This design was run with a modified .lib file in place of the original IHP SG13G2 PDK's. Gate delays, capacitances and power were changed (see the excerpt below), so these are not the results of the original IHP SG13G2. The PDK's .lef, .gds and wire RC files are unchanged.

File: src/rtl/reg_file_sb_pkg.sv
// Shared defaults for the MIPS datapath register file and its scoreboard.
package mips_pkg;
   localparam int DATA_W_DEF = 16;
   localparam int ADDR_W_DEF = 3;
   localparam int REG_ZERO   = 0;
endpackage

File: src/rtl/reg_file_sb_if.sv
// Decode/writeback-facing port bundle of the register file.
interface reg_file_sb_if
   import mips_pkg::*;
#(
   parameter int DATA_W = DATA_W_DEF,
   parameter int ADDR_W = ADDR_W_DEF
);
   logic [ADDR_W-1:0] RR1;
   logic [ADDR_W-1:0] RR2;
   logic [DATA_W-1:0] RD1;
   logic [DATA_W-1:0] RD2;
   logic              RdRdy1;
   logic              RdRdy2;
   logic [ADDR_W-1:0] WR;
   logic [DATA_W-1:0] WD;
   logic              RegWrite;
   logic              Reserve;
   logic [ADDR_W-1:0] RsvReg;
   logic              PendingAny;

   modport master (
      output RR1, RR2, WR, WD, RegWrite, Reserve, RsvReg,
      input  RD1, RD2, RdRdy1, RdRdy2, PendingAny
   );

   modport slave (
      input  RR1, RR2, WR, WD, RegWrite, Reserve, RsvReg,
      output RD1, RD2, RdRdy1, RdRdy2, PendingAny
   );
endinterface

File: src/rtl/reg_file_sb_sb_bits.sv
// Pending-producer bit array; a reserve in the same cycle as a write wins.
module sb_bits
   import mips_pkg::*;
#(
   parameter int ADDR_W = ADDR_W_DEF
) (
   input  logic                   clock,
   input  logic                   reset_n,
   input  logic                   clr_en,
   input  logic [ADDR_W-1:0]      clr_addr,
   input  logic                   set_en,
   input  logic [ADDR_W-1:0]      set_addr,
   output logic [(2**ADDR_W)-1:0] pending,
   output logic                   pending_any
);
   localparam int DEPTH = 2**ADDR_W;

   logic [DEPTH-1:0] pend_q;
   logic [DEPTH-1:0] pend_d;

   always_comb begin
      pend_d = pend_q;
      if (clr_en) pend_d[clr_addr] = 1'b0;
      if (set_en) pend_d[set_addr] = 1'b1;
      pend_d[REG_ZERO] = 1'b0;
   end

   always_ff @(negedge clock or negedge reset_n) begin
      if (!reset_n) pend_q <= '0;
      else          pend_q <= pend_d;
   end

   assign pending     = pend_q;
   assign pending_any = |pend_q;
endmodule

File: src/rtl/reg_file_sb.sv
// Parametrised register file with r0 hardwired to zero, optional write bypass
// and a pending scoreboard for read-after-write stalls.
module reg_file_sb
   import mips_pkg::*;
#(
   parameter int DATA_W = DATA_W_DEF,
   parameter int ADDR_W = ADDR_W_DEF,
   parameter int BYPASS = 1
) (
   input  logic        clock,
   input  logic        reset_n,
   reg_file_sb_if.slave bus
);
   localparam int                DEPTH     = 2**ADDR_W;
   localparam logic [ADDR_W-1:0] ZERO_ADDR = ADDR_W'(REG_ZERO);

   logic [DATA_W-1:0] regs [DEPTH];
   logic [DEPTH-1:0]  pending;
   logic              wr_en;
   logic              rsv_en;
   logic              byp1;
   logic              byp2;

   assign wr_en  = bus.RegWrite && (bus.WR != ZERO_ADDR);
   assign rsv_en = bus.Reserve && (bus.RsvReg != ZERO_ADDR);

   always_ff @(negedge clock or negedge reset_n) begin
      if (!reset_n) begin
         for (int i = 0; i < DEPTH; i++) regs[i] <= '0;
      end else if (wr_en) begin
         regs[bus.WR] <= bus.WD;
      end
   end

   sb_bits #(.ADDR_W(ADDR_W)) u_sb_bits (
      .clock       (clock),
      .reset_n     (reset_n),
      .clr_en      (wr_en),
      .clr_addr    (bus.WR),
      .set_en      (rsv_en),
      .set_addr    (bus.RsvReg),
      .pending     (pending),
      .pending_any (bus.PendingAny)
   );

   // Bypass only matters for nonzero addresses; r0 is resolved first below.
   assign byp1 = (BYPASS != 0) && bus.RegWrite && (bus.WR == bus.RR1);
   assign byp2 = (BYPASS != 0) && bus.RegWrite && (bus.WR == bus.RR2);

   assign bus.RD1 = (bus.RR1 == ZERO_ADDR) ? '0 : (byp1 ? bus.WD : regs[bus.RR1]);
   assign bus.RD2 = (bus.RR2 == ZERO_ADDR) ? '0 : (byp2 ? bus.WD : regs[bus.RR2]);

   assign bus.RdRdy1 = (bus.RR1 == ZERO_ADDR) || byp1 || !pending[bus.RR1];
   assign bus.RdRdy2 = (bus.RR2 == ZERO_ADDR) || byp2 || !pending[bus.RR2];
endmodule

File: src/flat_wrapper.sv
// flat-port wrapper written by rule: the top's interface ports become plain ports
module reg_file_sb_flat import mips_pkg::*;
#(
   parameter int DATA_W = DATA_W_DEF,
   parameter int ADDR_W = ADDR_W_DEF,
   parameter int BYPASS = 1
)
  (clock, reset_n, bus_RR1, bus_RR2, bus_WR, bus_WD, bus_RegWrite, bus_Reserve, bus_RsvReg, bus_RD1, bus_RD2, bus_RdRdy1, bus_RdRdy2, bus_PendingAny);
  reg_file_sb_if #(.DATA_W(DATA_W), .ADDR_W(ADDR_W)) bus_i ();
  input  logic clock;
  input  logic reset_n;
  input wire logic [$bits(bus_i.RR1)-1:0] bus_RR1;
  input wire logic [$bits(bus_i.RR2)-1:0] bus_RR2;
  input wire logic [$bits(bus_i.WR)-1:0] bus_WR;
  input wire logic [$bits(bus_i.WD)-1:0] bus_WD;
  input wire logic [$bits(bus_i.RegWrite)-1:0] bus_RegWrite;
  input wire logic [$bits(bus_i.Reserve)-1:0] bus_Reserve;
  input wire logic [$bits(bus_i.RsvReg)-1:0] bus_RsvReg;
  output wire logic [$bits(bus_i.RD1)-1:0] bus_RD1;
  output wire logic [$bits(bus_i.RD2)-1:0] bus_RD2;
  output wire logic [$bits(bus_i.RdRdy1)-1:0] bus_RdRdy1;
  output wire logic [$bits(bus_i.RdRdy2)-1:0] bus_RdRdy2;
  output wire logic [$bits(bus_i.PendingAny)-1:0] bus_PendingAny;
  assign bus_i.RR1 = bus_RR1;
  assign bus_i.RR2 = bus_RR2;
  assign bus_i.WR = bus_WR;
  assign bus_i.WD = bus_WD;
  assign bus_i.RegWrite = bus_RegWrite;
  assign bus_i.Reserve = bus_Reserve;
  assign bus_i.RsvReg = bus_RsvReg;
  assign bus_RD1 = bus_i.RD1;
  assign bus_RD2 = bus_i.RD2;
  assign bus_RdRdy1 = bus_i.RdRdy1;
  assign bus_RdRdy2 = bus_i.RdRdy2;
  assign bus_PendingAny = bus_i.PendingAny;
  reg_file_sb #(.DATA_W(DATA_W), .ADDR_W(ADDR_W), .BYPASS(BYPASS)) u_core (.clock(clock), .reset_n(reset_n), .bus(bus_i));
endmodule
File: config.mk
export PLATFORM = ihp-sg13g2
export DESIGN_NAME = reg_file_sb_flat
export DESIGN_NICKNAME = d
export VERILOG_FILES = /design/src/rtl/reg_file_sb_pkg.sv /design/src/rtl/reg_file_sb_if.sv /design/src/rtl/reg_file_sb_sb_bits.sv /design/src/rtl/reg_file_sb.sv /design/src/flat_wrapper.sv
export SDC_FILE = /design/constraint.sdc
export NUM_CORES = 1
export LEC_CHECK = 0
export BUFFER_PORTS_ARGS = -buffer_cell sg13g2_buf_2
export CAP_MARGIN = 0
export CORE_ASPECT_RATIO = 2
export CORE_MARGIN = 25
export CORE_UTILIZATION = 64
export CTS_CLUSTER_SIZE = 7
export DETAILED_ROUTE_END_ITERATION = 12
export LIB_FILES = /design/modified/sg13g2_stdcell_typ_1p20V_25C.lib
export PLACE_DENSITY = 0.88
export SYNTH_ARGS = -nofsm -noshare
export SYNTH_HDL_FRONTEND = slang
export SYNTH_SLANG_ARGS = --single-unit
export TNS_END_PERCENT = 1
File: constraint.sdc
create_clock -name clock -period 4.16 [get_ports clock]
set_input_delay 1.04 -clock clock [delete_from_list [all_inputs] [get_ports clock]]
set_output_delay 1.04 -clock clock [all_outputs]
set_load 0.005 [all_outputs]
File: ihp-sg13g2_excerpts/config.mk
# Some lines of ihp-sg13g2/config.mk
# A value set with ?= is a default, which the design's own settings replace.
export DONT_USE_CELLS += \
sg13g2_lgcp_1 \
sg13g2_sighold \
sg13g2_slgcp_1 \
sg13g2_dfrbp_2
export CORE_MARGIN ?= 17.5
export PLACE_DENSITY ?= 0.65
export MIN_ROUTING_LAYER    ?= Metal2
export MAX_ROUTING_LAYER    ?= Metal5
File: ihp-sg13g2_excerpts/tech.lef
# Some lines of ihp-sg13g2/lef/sg13g2_tech.lef
LAYER Metal2
  TYPE ROUTING ;
  DIRECTION VERTICAL ;
  PITCH 0.48 ;
  WIDTH 0.20 ;
END Metal2
LAYER Metal3
  TYPE ROUTING ;
  DIRECTION HORIZONTAL ;
  PITCH 0.42 ;
  WIDTH 0.20 ;
END Metal3
LAYER Metal4
  TYPE ROUTING ;
  DIRECTION VERTICAL ;
  PITCH 0.48 ;
  WIDTH 0.20 ;
END Metal4
LAYER Metal5
  TYPE ROUTING ;
  DIRECTION HORIZONTAL ;
  PITCH 0.42 ;
  WIDTH 0.20 ;
END Metal5
# Some lines of ihp-sg13g2/lef/sg13g2_stdcell.lef
SITE CoreSite
  CLASS CORE ;
  SIZE 0.48 BY 3.78 ;
END CoreSite
File: ihp-sg13g2_excerpts/setRC.tcl
# Some lines of ihp-sg13g2/setRC.tcl
# Resistance in kohm and capacitance in pF, per um of wire. Final timing uses extracted values instead.
set_layer_rc -layer Metal2 -resistance 2.53519E-03 -capacitance 1.69121E-04
set_layer_rc -layer Metal3 -resistance 1.54329E-03 -capacitance 1.82832E-04
set_layer_rc -layer Metal4 -resistance 6.31424E-04 -capacitance 1.66454E-04
set_layer_rc -layer Metal5 -resistance 6.84051E-04 -capacitance 8.57431E-05
set_wire_rc -signal -resistance 2.07259E-03 -capacitance 1.73072E-04
set_wire_rc -clock -resistance 2.48603E-03 -capacitance 1.44812E-04
File: ihp-sg13g2_excerpts/modified/cells.lib
/* modified .lib (not the original values) */
/* Excerpt of the modified library that the flow read. It holds, for a selection of cell families,
   the type with the most total area after synthesis of the first run. The tables are samples, cut
   to their first index points. Everything else is left out. */
/* /design/modified/sg13g2_stdcell_typ_1p20V_25C.lib (modified) */
library (sg13g2_stdcell_typ_1p20V_25C) {
  delay_model : table_lookup;
  capacitive_load_unit (1,pf);
  leakage_power_unit : "1pW";
  time_unit : "1ns";
  voltage_unit : "1V";
  nom_voltage : 1.2;
  power_lut_template (POWER_7x7ds1) {
    variable_1 : input_transition_time;
    variable_2 : total_output_net_capacitance;
  }
  lu_table_template (TIMING_DELAY_7x7ds1) {
    variable_1 : input_net_transition;
    variable_2 : total_output_net_capacitance;
  }
  power_lut_template (passive_POWER_7x1ds1) {
    variable_1 : input_transition_time;
  }
  cell (sg13g2_a22oi_1) {
    area : 10.8486;
    cell_leakage_power : 94.4282;
    pin (Y) {
      direction : "output";
      function : "!((A1*A2)+(B1*B2))";
      timing () {
        related_pin : "A1";
        timing_sense : negative_unate;
        timing_type : combinational;
        cell_rise (TIMING_DELAY_7x7ds1) {
          index_1 ("0.0186, 0.0966");
          index_2 ("0.001, 0.0234, 0.039");
          values ( \
            "0.0686756, 0.235648, 0.350191", \
            "0.104176, 0.277947, 0.392963" \
          );
        }
      }
    }
    pin (A1) {
      direction : "input";
      capacitance : 0.00279325;
    }
    pin (A2) {
      direction : "input";
      capacitance : 0.00278612;
    }
    pin (B1) {
      direction : "input";
      capacitance : 0.00273408;
    }
    pin (B2) {
      direction : "input";
      capacitance : 0.00271385;
    }
  }
  cell (sg13g2_and2_1) {
    area : 9.072;
    cell_leakage_power : 71.5572;
    pin (X) {
      direction : "output";
      function : "(A*B)";
      timing () {
        related_pin : "A";
        timing_sense : positive_unate;
        timing_type : combinational;
        cell_rise (TIMING_DELAY_7x7ds1) {
          index_1 ("0.0186, 0.0966");
          index_2 ("0.001, 0.0234");
          values ( \
            "0.0974573, 0.198571", \
            "0.144776, 0.24732" \
          );
        }
      }
    }
    pin (A) {
      direction : "input";
      capacitance : 0.00256799;
    }
    pin (B) {
      direction : "input";
      capacitance : 0.00256148;
    }
  }
  cell (sg13g2_buf_8) {
    area : 23.5872;
    cell_leakage_power : 339.418;
    pin (X) {
      direction : "output";
      function : "A";
      timing () {
        related_pin : "A";
        timing_sense : positive_unate;
        timing_type : combinational;
        cell_rise (TIMING_DELAY_7x7ds1) {
          index_1 ("0.0186, 0.0966");
          index_2 ("0.001, 0.1872, 0.312");
          values ( \
            "0.064251, 0.148018, 0.198465", \
            "0.10773, 0.192849, 0.243125" \
          );
        }
      }
    }
    pin (A) {
      direction : "input";
      capacitance : 0.00676697;
    }
  }
  cell (sg13g2_dfrbpq_1) {
    area : 48.9888;
    cell_leakage_power : 357.361;
    pin (Q) {
      direction : "output";
      function : "IQ";
      timing () {
        related_pin : "CLK";
        timing_sense : non_unate;
        timing_type : rising_edge;
        cell_rise (TIMING_DELAY_7x7ds1) {
          index_1 ("0.0186, 0.0966, 0.174");
          index_2 ("0.001, 0.0234");
          values ( \
            "0.214147, 0.303532", \
            "0.26562, 0.355792", \
            "0.300786, 0.390793" \
          );
        }
      }
    }
    pin (CLK) {
      direction : "input";
      capacitance : 0.00221574;
      internal_power () {
        rise_power (passive_POWER_7x1ds1) {
          index_1 ("0.0186, 0.0966, 0.174");
          values ( \
            "0.0102735, 0.00991427, 0.00993882" \
          );
        }
      }
    }
    pin (D) {
      direction : "input";
      capacitance : 0.0011357;
    }
    pin (RESET_B) {
      direction : "input";
      capacitance : 0.00406933;
    }
    ff (IQ,IQN) {
      clear : "RESET_B'";
      clocked_on : "CLK";
      next_state : "D";
    }
  }
  cell (sg13g2_inv_1) {
    area : 5.4432;
    cell_leakage_power : 32.7617;
    pin (Y) {
      direction : "output";
      function : "!(A)";
      timing () {
        related_pin : "A";
        timing_sense : negative_unate;
        timing_type : combinational;
        cell_rise (TIMING_DELAY_7x7ds1) {
          index_1 ("0.0186, 0.0966");
          index_2 ("0.001, 0.0234, 0.039");
          values ( \
            "0.0259115, 0.10697, 0.161453", \
            "0.0501901, 0.160498, 0.217151" \
          );
        }
      }
    }
    pin (A) {
      direction : "input";
      capacitance : 0.0031542;
    }
  }
  cell (sg13g2_mux2_1) {
    area : 18.144;
    cell_leakage_power : 135.486;
    pin (X) {
      direction : "output";
      function : "(!S*A0)+(S*A1)";
      timing () {
        related_pin : "A0";
        timing_sense : positive_unate;
        timing_type : combinational;
        cell_rise (TIMING_DELAY_7x7ds1) {
          index_1 ("0.0186, 0.0966, 0.174");
          index_2 ("0.001, 0.0234");
          values ( \
            "0.099536, 0.188509", \
            "0.144279, 0.233672", \
            "0.174726, 0.265244" \
          );
        }
      }
      internal_power () {
        related_pin : "S";
        rise_power (POWER_7x7ds1) {
          index_1 ("0.0186, 0.0966, 0.174");
          index_2 ("0.001, 0.0234, 0.039");
          values ( \
            "0.00644451, 0.00671473, 0.00673426", \
            "0.00637966, 0.00663618, 0.00667764", \
            "0.0063575, 0.00656376, 0.00660749" \
          );
        }
      }
    }
    pin (A0) {
      direction : "input";
      capacitance : 0.00244688;
    }
    pin (A1) {
      direction : "input";
      capacitance : 0.00253846;
    }
    pin (S) {
      direction : "input";
      capacitance : 0.00444427;
    }
  }
  cell (sg13g2_nand3_1) {
    area : 9.072;
    cell_leakage_power : 30.5147;
    pin (Y) {
      direction : "output";
      function : "!(A*B*C)";
      timing () {
        related_pin : "A";
        timing_sense : negative_unate;
        timing_type : combinational;
        cell_rise (TIMING_DELAY_7x7ds1) {
          index_1 ("0.0186, 0.0966, 0.174");
          index_2 ("0.001, 0.0234");
          values ( \
            "0.0327918, 0.114416", \
            "0.0630966, 0.169431", \
            "0.0781344, 0.213149" \
          );
        }
      }
    }
    pin (A) {
      direction : "input";
      capacitance : 0.00267819;
    }
    pin (B) {
      direction : "input";
      capacitance : 0.00279883;
    }
    pin (C) {
      direction : "input";
      capacitance : 0.00277063;
    }
  }
  cell (sg13g2_nor2b_1) {
    area : 9.072;
    cell_leakage_power : 72.9445;
    pin (Y) {
      direction : "output";
      function : "!(A+!B_N)";
      timing () {
        related_pin : "A";
        timing_sense : negative_unate;
        timing_type : combinational;
        cell_rise (TIMING_DELAY_7x7ds1) {
          index_1 ("0.0186, 0.0966");
          index_2 ("0.001, 0.0234, 0.039");
          values ( \
            "0.0667586, 0.317686, 0.488104", \
            "0.1101, 0.38435, 0.554985" \
          );
        }
      }
    }
    pin (A) {
      direction : "input";
      capacitance : 0.00277731;
    }
    pin (B_N) {
      direction : "input";
      capacitance : 0.00215263;
    }
  }
  cell (sg13g2_o21ai_1) {
    area : 9.072;
    cell_leakage_power : 87.3816;
    pin (Y) {
      direction : "output";
      function : "!((A1+A2)*B1)";
      timing () {
        related_pin : "A1";
        timing_sense : negative_unate;
        timing_type : combinational;
        cell_rise (TIMING_DELAY_7x7ds1) {
          index_1 ("0.0186, 0.0966, 0.174");
          index_2 ("0.001, 0.0234");
          values ( \
            "0.108283, 0.362276", \
            "0.154464, 0.414772", \
            "0.184492, 0.459699" \
          );
        }
      }
      internal_power () {
        related_pin : "B1";
        rise_power (POWER_7x7ds1) {
          index_1 ("0.0186, 0.0966");
          index_2 ("0.001, 0.0234, 0.039");
          values ( \
            "0.00134639, 0.00175468, 0.00174862", \
            "0.00122446, 0.00156704, 0.00159802" \
          );
        }
      }
    }
    pin (A1) {
      direction : "input";
      capacitance : 0.00370871;
    }
    pin (A2) {
      direction : "input";
      capacitance : 0.00367466;
    }
    pin (B1) {
      direction : "input";
      capacitance : 0.00353059;
    }
  }
  cell (sg13g2_or3_1) {
    area : 12.7008;
    cell_leakage_power : 53.6461;
    pin (X) {
      direction : "output";
      function : "(A+B+C)";
      timing () {
        related_pin : "A";
        timing_sense : positive_unate;
        timing_type : combinational;
        cell_rise (TIMING_DELAY_7x7ds1) {
          index_1 ("0.0186, 0.0966");
          index_2 ("0.001, 0.0234, 0.039");
          values ( \
            "0.0794044, 0.162602, 0.216366", \
            "0.129694, 0.213377, 0.267091" \
          );
        }
      }
    }
    pin (A) {
      direction : "input";
      capacitance : 0.00238669;
    }
    pin (B) {
      direction : "input";
      capacitance : 0.00232542;
    }
    pin (C) {
      direction : "input";
      capacitance : 0.00221083;
    }
  }
  cell (sg13g2_xnor2_1) {
    area : 14.5152;
    cell_leakage_power : 101.279;
    pin (Y) {
      direction : "output";
      function : "!(A^B)";
      timing () {
        related_pin : "A";
        timing_sense : non_unate;
        timing_type : combinational;
        cell_rise (TIMING_DELAY_7x7ds1) {
          index_1 ("0.0186, 0.0966");
          index_2 ("0.001, 0.0234");
          values ( \
            "0.0620116, 0.212513", \
            "0.0934091, 0.249185" \
          );
        }
      }
    }
    pin (A) {
      direction : "input";
      capacitance : 0.00449743;
    }
    pin (B) {
      direction : "input";
      capacitance : 0.00407065;
    }
  }
}
Results with the modified .lib:
# ---- Word level (Yosys, flattened, before mapping)
# Index checks and enable logic that the tools add are counted.
dict set report word_totals {
  regBits 135
  in_bits 32
  out_inout_bits 35
  elab_cells 68
}
dict set report op_classes {
  n_lt_le_gt_ge 10
  n_eq_ne 2
  n_mux 23
  bitwise_logic 6
  n_reduce_logical 18
}
# op count
set op_table {}
lappend op_table {{$mux 16} 9}
lappend op_table {{$bwmux 128} 1}
lappend op_table {{$bmux 16 s3} 2}
lappend op_table {{$demux 16 s3} 1}
lappend op_table {{$lt 3x4->1 const B} 4}
lappend op_table {{$mux 8} 2}
lappend op_table {{$ge 4x4->1 const B} 3}
lappend op_table {{$not 3->4} 3}
lappend op_table {{$and 8x8->8} 1}
lappend op_table {{$not 8->8} 1}
lappend op_table {{$or 8x8->8} 1}
lappend op_table {{$logic_and 1x1->1} 7}
lappend op_table {{$reduce_or 7->1} 1}
lappend op_table {{$bmux 1 s3} 2}
lappend op_table {{$demux 1 s3} 2}
lappend op_table {{$eq 3x3->1} 2}
lappend op_table {{$ge 3x1->1 const B} 2}
lappend op_table {{$logic_not 3->1} 2}
lappend op_table {{$reduce_bool 3->1} 2}
lappend op_table {{$logic_or 1x1->1} 4}
lappend op_table {{$lt 4x1->1 const B} 1}
lappend op_table {{$mux 1} 4}
lappend op_table {{$logic_not 1->1} 2}

# ---- Logic depth before layout (Yosys ltp)
# Gate-level depths: netlist of the first run.
dict set report logic_depth {
  depth_word 9
  mapped_depth 7
  depth_no_buf 4
}

# ---- Modules after synthesis
# A second synthesis of the first run with hierarchy kept.
dict set report hier_totals {
  hier_cells 609
  hier_area_um2 13095.7
}
# module n_inst cells_each area_each_um2 seq_area_each_um2
set by_module_without_submodules {}
lappend by_module_without_submodules {reg_file_sb 1 570 12457.0 5486.7}
lappend by_module_without_submodules {sb_bits 1 39 638.7 342.9}

# ---- Cells and area after synthesis of the first run, for the excerpt's cell types
# cell count total_area_um2
set synth_cell_usage {}
lappend synth_cell_usage {dfrbpq_1 119 5829.7}
lappend synth_cell_usage {mux2_1 175 3175.2}
lappend synth_cell_usage {o21ai_1 40 362.9}
lappend synth_cell_usage {buf_8 13 306.6}
lappend synth_cell_usage {a22oi_1 26 282.1}
lappend synth_cell_usage {nand3_1 28 254.0}
lappend synth_cell_usage {nor2b_1 19 172.4}
lappend synth_cell_usage {xnor2_1 5 72.6}
lappend synth_cell_usage {and2_1 4 36.3}
lappend synth_cell_usage {or3_1 2 25.4}
lappend synth_cell_usage {inv_1 4 21.8}
lappend synth_cell_usage {{other types (19)} 186 2485.7}
lappend synth_cell_usage {total 621 13024.6}

Results with the modified .lib:
==> flow_summary.yaml, run 1 <==
outcome:
  status: "complete, but fails checks"
  violations: "fanout limit, setup timing"
routing:
  ant_nets: 0
  drt_wl_total_um: 41890
  vias_per_cell: 8.030
  drt_pass1_iterations: 5
  remaining_drc_errors: 0
  drt_iter0_drc: 1138
  wl_per_cell_um: 43.45
  vias: 7741
setup_path:
  critPathLaunch: "u_core.regs[18]$_DFFE_NN0P_"
  rr_worst_depth: 2
  crit_required_ns: 3.12
  crit_end: "bus_RD1[2]"
  cp-end-kind: "output pin"
  arrival_ns: 3.94
  r2r_slack_ns: 3.40
  start_kind: "register"
  critical_path_class: "register to output pin"
  r2r_end: "u_core.regs[104]$_DFFE_NN0P_"
  critPathMaxFanout: 3
  r2r-start: "u_core.regs[104]$_DFFE_NN0P_"
floorplan:
  die_w_um: 150.9
  tap_cells: 0
  core_area_um2: 19720
  die_y_um: 251.8
  io_pins: 67
  rows: 52
  die-area_um2: 37980
  start_util_pct: 66.06
power_and_ir_drop:
  power.internal_w: 0.003046
  max-vdd-ir-drop_v: 0.002488
  clkPwrFrac_pct: 40.5
  power.density_nw_per_um2: 256.7
  power.leakage_nw: 184.5
  power_frac_seq_pct: 44.8
  power_frac_comb_pct: 14.7
  power.switching_w: 0.001187
  p_sw_share_pct: 28.04
cells_and_area:
  drive_gt1_share_pct: 25.00
  multi_input_area_um2: 6330
  diodes: 0
  final_nets: 989
  layout_common_cells: "mux2_1 (175), buf_1 (133), inv_1 (131)"
  final_common_cell: "mux2_1"
  regArea_um2: 5939
  instances_no_fill: 964
  fill_cells: 572
  final_core_util_pct: 83.62
  area_growth_pct: 26.59
logic_synthesis:
  ys_warn_count: 1
  ys_seq_area_share_pct: 44.76
  ys_types: 30
  syn-num-nets: 653
  ys_seq_elements: 119
  synth_area_um2: 13030
  post_synth.cell_area_avg_um2: 20.98
  synth_cells: 621
global_route:
  grt_pass1_vias: 7193
  grt_start_max_net_pins: 17
  grt_overflow_total: 0
  grt_pass1_wl_um: 58680
  grt.total_usage_pct: 14.68
  antenna_found_initial: 0
clock_network:
  cts_root_buf: "buf_8"
  htree_num_levels: 5
  cts.clk_slew.worst_paths_ns: 0.07
  clk_latency_ns: 0.42
  clk_path_buf_depth: 3
  cts-buffers-inserted: 49
  cts_sinks: 119
  cts_tree: "built"
  postCtsSetupRepairBufs: 0
timing:
  skew_ns: 0
  hold_viol: 0
  worstMarginPinSlew_ns: 0.6328
  rsz0062_at_grt: "yes"
  fin_ws_ns: -0.8175
  worst_hold_slack_ns: 0.4510
  maxSlewHeadroom_pct: 74.76
  drv_slew: 0
  drv_fanout: 1
  setup_violations: 37
placed_design:
  dp_hpwl_um: 23860
  gp_congestion: 0.4988
  port_buffers: 66
  dp.cells: 788
worst_hold_path:
  hold_class: "register to register"
flow_run:
  cap_violations: 0
==> how the worst min path moves through the flow <==
stage / cells past startpoint / start / to
after floorplan: 2 / u_core.u_sb_bits.pending[7]$_DFF_NN0_ / u_core.u_sb_bits.pending[7]$_DFF_NN0_
final: 1 / u_core.regs[39]$_DFFE_NN0P_ / u_core.regs[39]$_DFFE_NN0P_
after global placement: 1 / u_core.regs[27]$_DFFE_NN0P_ / u_core.regs[27]$_DFFE_NN0P_
after CTS: 1 / u_core.regs[88]$_DFFE_NN0P_ / u_core.regs[88]$_DFFE_NN0P_
after global routing: 1 / u_core.regs[39]$_DFFE_NN0P_ / u_core.regs[39]$_DFFE_NN0P_
after detailed placement: 1 / u_core.regs[86]$_DFFE_NN0P_ / u_core.regs[86]$_DFFE_NN0P_
==> state kept, by name, indices dropped and copies added (netlist names) <==
register and cells:
u_core.u_sb_bits.pending 7, u_core.regs 112
==> cells in the mapped netlist (all sizes together) <==
cell,count,share of area (%)
inv,4,0.17
nand3b,2,0.20
nor4,1,0.084
nor2b,22,1.6
a21oi,6,0.42
nand2b,10,0.70
nor3,4,0.28
nand2,20,1.1
nor2,19,1.1
nand4,15,1.3
a22oi,26,2.2
nand3,28,2.0
a221oi,3,0.33
dfrbpq,119,45
xnor2,5,0.56
and3,2,0.20
buf,74,7.1
a21o,16,1.6
mux4,23,6.7
or2,1,0.070
mux2,175,24
o21ai,40,2.8
or3,2,0.20
and2,4,0.28
==> routing by layer <==
| layer | GRT usage (%) | part of all wire, % | wire length, um | vias up |
|---|---|---|---|---|
| Metal1 | - | - | - | 3068 |
| Metal2 | 39.23 | 45 | 18980 | 3653 |
| Metal3 | 17.56 | 35 | 14680 | 980 |
| Metal4 | 4.875 | 19 | 8090 | 40 |
| Metal5 | 0 | 0.33 | 139 | - |
==> kinds of logic (layout without fill, tap and decap cells) <==
| kind of cell | Yosys count | in the layout | synth area share, % |
|---|---|---|---|
| compound gates | 91 | 91 | 7.264 |
| buf+inv | 78 | 421 | 7.272 |
| mux | 198 | 198 | 31.11 |
| flops | 119 | 119 | 44.76 |
| simple gates | 130 | 130 | 9.041 |
| xor+xnor | 5 | 5 | 0.5572 |
==> critical path, cell delays in order (launching register included) <==
cell and delay, ns:
dfrbpq_2 0.30, mux2_1 0.20, a22oi_1 0.16, nand4_1 0.29, nor2b_2 0.31, buf_2 0.14
==> power groups by stage <==
stage | Sequential [W] | Clock [W] | Combinational, W
global route | 0.00191 | 0.00179 | 0.000660
floorplan | 0.00180 | 0.0000985 | 0.000349
detailed placement | 0.00185 | 0.0000985 | 0.000535
global placement | 0.00184 | 0.0000985 | 0.000506
finish | 0.00190 | 0.00171 | 0.000623
CTS | 0.00188 | 0.00164 | 0.000581
==> layout make-up <==
cell class              instances  area share [%]
clock buffers                  49           9.122
clock inverters               128           4.225
inverters                       3         0.09903
multi-input cells             424           38.39
flip-flops and latches        119           36.01
repair buffers                241           12.15
==> through the flow <==
stage	total power [W]	setup TNS [ns]	setup WS [ns]	area (um2)
2_1_floorplan	0.002251	-0.6563	-0.03664	13070
3_3_place_gp	0.002441	-13.44	-0.2618	14040
3_5_place_dp	0.002487	-16.30	-0.2968	14040
4_1_cts	0.004097	-17.47	-0.7412	16400
5_1_grt	0.004355	-21.71	-0.8449	16490
6_report	0.004233	-18.68	-0.8175	16490
==> what timing repair did <==
action | in CTS | in global routing
endpoints found under the setup margin | 35 | 35
hold buffers | 0 | 0
resized for setup | 67 | 21
pin swaps | 13 | 4
(Power assumes the default switching activity.)
==> run 2, diff against run 1 <==
Settings changed: CORE_UTILIZATION 64 to 40, PLACE_DENSITY 0.88 to unset.
Results with the modified .lib:
==> flow_summary.yaml, run 2 (same netlist as run 1, synthesis figures left out) <==
timing:
  maxSlewHeadroom_pct: 67.19
  worstMarginPinSlew_ns: 0.8228
  fin_ws_ns: -0.5522
  setup_tns_ns: -15.08
  drv_fanout: 1
  setup_violations: 35
  hold_viol: 0
  drv_slew: 0
  skew_ns: 0
  rsz0062_at_grt: "yes"
floorplan:
  die-area_um2: 54200
  rows: 67
  die_w_um: 177.6
  tap_cells: 0
  die_y_um: 305.2
  io_pins: 67
  core_area_um2: 32090
  start_util_pct: 40.59
placed_design:
  dp_slack_ns: -0.2849
  dp_hpwl_um: 24620
  dp.cells: 821
  port_buffers: 66
  gp_congestion: 0.4897
cells_and_area:
  final_common_cell: "mux2_1"
  top_register: "u_core.regs"
  layout_common_cells: "mux2_1 (175), buf_1 (173), inv_1 (131)"
  instances_no_fill: 997
  largest_reg_flops: 112
  final_core_util_pct: 51.71
  area_growth_pct: 27.41
  drive_gt1_share_pct: 21.97
  final_nets: 1022
  diodes: 0
clock_network:
  cts_tree: "built"
  postCtsSetupRepairBufs: 0
  cts_sinks: 119
  cts_root_buf: "buf_8"
  cts-buffers-inserted: 49
  cts_hold_buf: 0
  clk_latency_ns: 0.42
  cts.clk_slew.worst_paths_ns: 0.03
  htree_num_levels: 5
  clk_path_buf_depth: 3
routing:
  ant_nets: 0
  drt_wl_total_um: 33250
  remaining_drc_errors: 0
  vias_per_cell: 6.594
  drt_pass1_iterations: 5
  wl_per_cell_um: 33.35
  vias: 6574
  drt_iter0_drc: 490
worst_hold_path:
  hp-start: "u_core.regs[27]$_DFFE_NN0P_"
  hold_class: "register to register"
global_route:
  grt.total_usage_pct: 8.286
  grt_start_max_net_pins: 17
  grt_pass1_wl_um: 49460
  antenna_found_initial: 0
  grt_pass1_vias: 6411
  grt_overflow_total: 0
outcome:
  violations: "fanout limit, setup timing"
  status: "complete, but fails checks"
setup_path:
  crit_required_ns: 3.12
  critPathMaxFanout: 2
  start_kind: "register"
  critPathLaunch: "u_core.regs[19]$_DFFE_NN0P_"
  critical_path_class: "register to output pin"
  r2r-start: "u_core.u_sb_bits.pending[5]$_DFF_NN0_"
  arrival_ns: 3.67
  cp-end-kind: "output pin"
power_and_ir_drop:
  totalPowerFinal_w: 0.004017
  max-vdd-ir-drop_v: 0.006198
  power.leakage_nw: 441.5
  power.density_nw_per_um2: 242.0
flow_run:
  cap_violations: 0
==> run 2: stage by stage <==
stage | hold slack [ns] | area, um2
floorplan | 0.4038 | 13070
global route | 0.4550 | 16600
detailed placement | 0.4392 | 14260
CTS | 0.4446 | 16550
finish | 0.4447 | 16600
global placement | 0.4323 | 14260
==> run 2: what timing repair did <==
| action | CTS | global route |
|---|---|---|
| cloned | 0 | 0 |
| endpoints found under the setup margin | 35 | 35 |
| resized for setup | 47 | 21 |
| pin swaps | 9 | 1 |
==> run 2: path summary, 6_finish.rpt <==
kind                            depth (start not counted)                                    end  slack (ns)
worst max register to register                          3  u_core.u_sb_bits.pending[5]$_DFF_NN0_        3.42
worst min register to register                          1            u_core.regs[27]$_DFFE_NN0P_        0.44
min in group asynchronous                               2            u_core.regs[73]$_DFFE_NN0P_        3.15
max in group asynchronous                               3            u_core.regs[34]$_DFFE_NN0P_        0.56
worst min-delay path                                    1            u_core.regs[27]$_DFFE_NN0P_        0.44
worst max-delay path                                    5                             bus_RD2[3]       -0.55
==> run 2: layout make-up <==
class,count,area [um2]
clock inverters,128,696.7
fillers,1795,15500
flip-flops and latches,119,5935
repair buffers,274,2172
multi-input cells,424,6272
clock buffers,49,1504
inverters,3,16.33
==> run 2: metal layers <==
metal	wire length (um)	global-route usage, %
Metal2	19350	23.99
Metal3	12060	10.36
Metal4	1800	0.2527
Metal5	36	0
==> run 2: power breakdown <==
| part | switching (W) | internal, W |
|---|---|---|
| clock | 0.000591 | 0.000993 |
| sequential | 0.000113 | 0.00175 |
| combinational | 0.000266 | 0.000304 |
| total | 0.000970 | 0.00305 |
==> run 2: critical path, stage by stage, from the launching register on <==
cell	delay [ns]
dfrbpq_1	0.26
mux4_1	0.23
nor2_2	0.07
a21o_1	0.18
o21ai_1	0.25
buf_2	0.18
==> run 3, diff against run 2 <==
Settings changed: CORE_MARGIN 25 to 22.
Results with the modified .lib:
==> flow_summary.yaml, run 3 (same netlist as run 1, synthesis figures left out) <==
outcome:
  status: "complete, but fails checks"
  violations: "fanout limit, setup timing"
clock_network:
  cts_root_buf: "buf_8"
  htree_num_levels: 5
  cts-buffers-inserted: 49
  cts.clk_slew.worst_paths_ns: 0.03
  clk_path_buf_depth: 3
  cts_sinks: 119
  cts_tree: "built"
  clk_latency_ns: 0.42
timing:
  setup_violations: 35
  rsz0062_at_grt: "yes"
  setup_tns_ns: -14.93
  worst_hold_slack_ns: 0.4503
  drv_fanout: 1
  hold_viol: 0
  skew_ns: 0
  maxSlewHeadroom_pct: 84.02
  worstMarginPinSlew_ns: 0.4007
  drv_slew: 0
  fin_ws_ns: -0.5368
power_and_ir_drop:
  power_frac_seq_pct: 46.2
  p_sw_share_pct: 24.26
  clkPwrFrac_pct: 39.3
  max-vdd-ir-drop_v: 0.002278
  power.leakage_nw: 441.5
  power.density_nw_per_um2: 241.4
  power.internal_w: 0.003052
  power.switching_w: 0.0009774
  power_frac_comb_pct: 14.5
  totalPowerFinal_w: 0.004029
setup_path:
  crit_buf_inv: 2
  r2r_slack_ns: 3.36
  crit_top_cell: "buf_2"
  cp-end-kind: "output pin"
  r2r-start: "u_core.u_sb_bits.pending[3]$_DFF_NN0_"
  rr_worst_depth: 3
  critPathLaunch: "u_core.regs[46]$_DFFE_NN0P_"
  cp_top_family: "compound AO/OA/AOI/OAI gates"
  critical_path_class: "register to output pin"
  cp_cell_sequence: "mux4_1 -> nor2_2 -> a21o_1 -> o21ai_1 -> buf_2 -> buf_2"
  crit_required_ns: 3.12
  crit_end: "bus_RD2[14]"
  cpPeakStageDelay_ns: 0.25
  start_kind: "register"
  cp.depth: 6
  critPathMaxFanout: 2
  slowest_stage: "dfrbpq_1"
  r2r_end: "u_core.u_sb_bits.pending[3]$_DFF_NN0_"
  arrival_ns: 3.66
floorplan:
  core_area_um2: 32210
  start_util_pct: 40.43
  io_pins: 67
  die_y_um: 299.2
  die_w_um: 171.6
  tap_cells: 0
  die-area_um2: 51340
  rows: 67
placed_design:
  port_buffers: 66
  gp_congestion: 0.4937
  dp_hpwl_um: 25030
  postPlaceCellArea_um2: 14320
cells_and_area:
  drive_gt1_share_pct: 23.53
  final_common_cell: "mux2_1"
  fill_cells: 1815
  design_area_um2: 16690
  regArea_um2: 5926
  top_register: "u_core.regs"
  final_core_util_pct: 51.82
  area_growth_pct: 28.15
  final_nets: 1028
  largest_reg_flops: 112
  diodes: 0
  multi_input_area_um2: 6307
  layout_common_cells: "mux2_1 (175), buf_1 (165), inv_1 (130)"
routing:
  vias: 6651
  wl_per_cell_um: 33.81
  metal4_length_um: 2452
  remaining_drc_errors: 0
  metal3_length_um: 12210
  drt_pass1_iterations: 5
  ant_nets: 0
  drt_wl_total_um: 33920
  wl_metal2_um: 19210
  drt_iter0_drc: 662
  vias_per_cell: 6.631
global_route:
  grt_pass1_vias: 6560
  grt_start_max_net_pins: 17
  grt_overflow_total: 0
  grt.total_usage_pct: 9.026
  grt_pass1_wl_um: 50340
  antenna_found_initial: 0
worst_hold_path:
  hold_class: "register to register"
flow_run:
  cap_violations: 0
run 3: cell count changes in the layout (fill, tap and decap cells not counted), moves of 2 or more:
| cell | change |
|---|---|
| buf_1 | -8 |
| buf_2 | +14 |
| dfrbpq_1 | +5 |
| dfrbpq_2 | -5 |
| nor2_1 | -3 |
| nor2_2 | +3 |
| nor2b_1 | -2 |
| nor2b_2 | +2 |
run 3: how the worst min path moves through the flow:
stage | startpoint | endpoint | depth (start not counted)
floorplan | u_core.u_sb_bits.pending[7]$_DFF_NN0_ | u_core.u_sb_bits.pending[7]$_DFF_NN0_ | 2
CTS | u_core.regs[47]$_DFFE_NN0P_ | u_core.regs[47]$_DFFE_NN0P_ | 1
finish | u_core.regs[47]$_DFFE_NN0P_ | u_core.regs[47]$_DFFE_NN0P_ | 1
global placement | u_core.regs[59]$_DFFE_NN0P_ | u_core.regs[59]$_DFFE_NN0P_ | 1
global route | u_core.regs[47]$_DFFE_NN0P_ | u_core.regs[47]$_DFFE_NN0P_ | 1
detailed placement | u_core.regs[89]$_DFFE_NN0P_ | u_core.regs[89]$_DFFE_NN0P_ | 1
run 3: area by class of cell:
type                    count  share of cell area [%]
clock buffers              49                   9.011
clock inverters           128                   4.174
inverters                   3                  0.1087
multi-input cells         424                   37.78
flip-flops and latches    119                   35.50
repair buffers            280                   13.42
run 3: per-stage QoR:
step | worst slack (ns) | cells
after floorplan | -0.03664 | 621
after global placement | -0.2722 | 825
after detailed placement | -0.2774 | 825
after CTS | -0.5566 | 1002
after global routing | -0.6319 | 1003
final | -0.5368 | 1003
run 3: routing by layer:
layer | up-vias | part of all wire (%) | track usage [%]
Metal1 | 3151 | - | -
Metal4 | 9 | 7.2 | 0.4066
Metal5 | - | 0.13 | 0
Metal2 | 3140 | 57 | 25.92
Metal3 | 351 | 36 | 11.44
run 3: what timing repair did:
| action | in CTS | in global routing |
|---|---|---|
| setup endpoints to repair | 35 | 35 |
| hold buffers | 0 | 0 |
| setup buffers | 1 | 1 |
| pin swaps | 6 | 2 |
| gates resized for setup | 50 | 23 |
run 3: worst reg2reg max path, stage delays in order, from the launching register on:
cell	delay (ns)
dfrbpq_1	0.25
buf_1	0.14
nand2b_1	0.10
o21ai_1	0.09
run 3: power groups by stage:
stage,Clock [W],Combinational [W],Sequential [W]
floorplan,0.0000985,0.000349,0.00180
global placement,0.0000985,0.000550,0.00184
detailed placement,0.0000985,0.000565,0.00185
CTS,0.00157,0.000579,0.00186
global route,0.00168,0.000644,0.00188
finish,0.00158,0.000586,0.00186
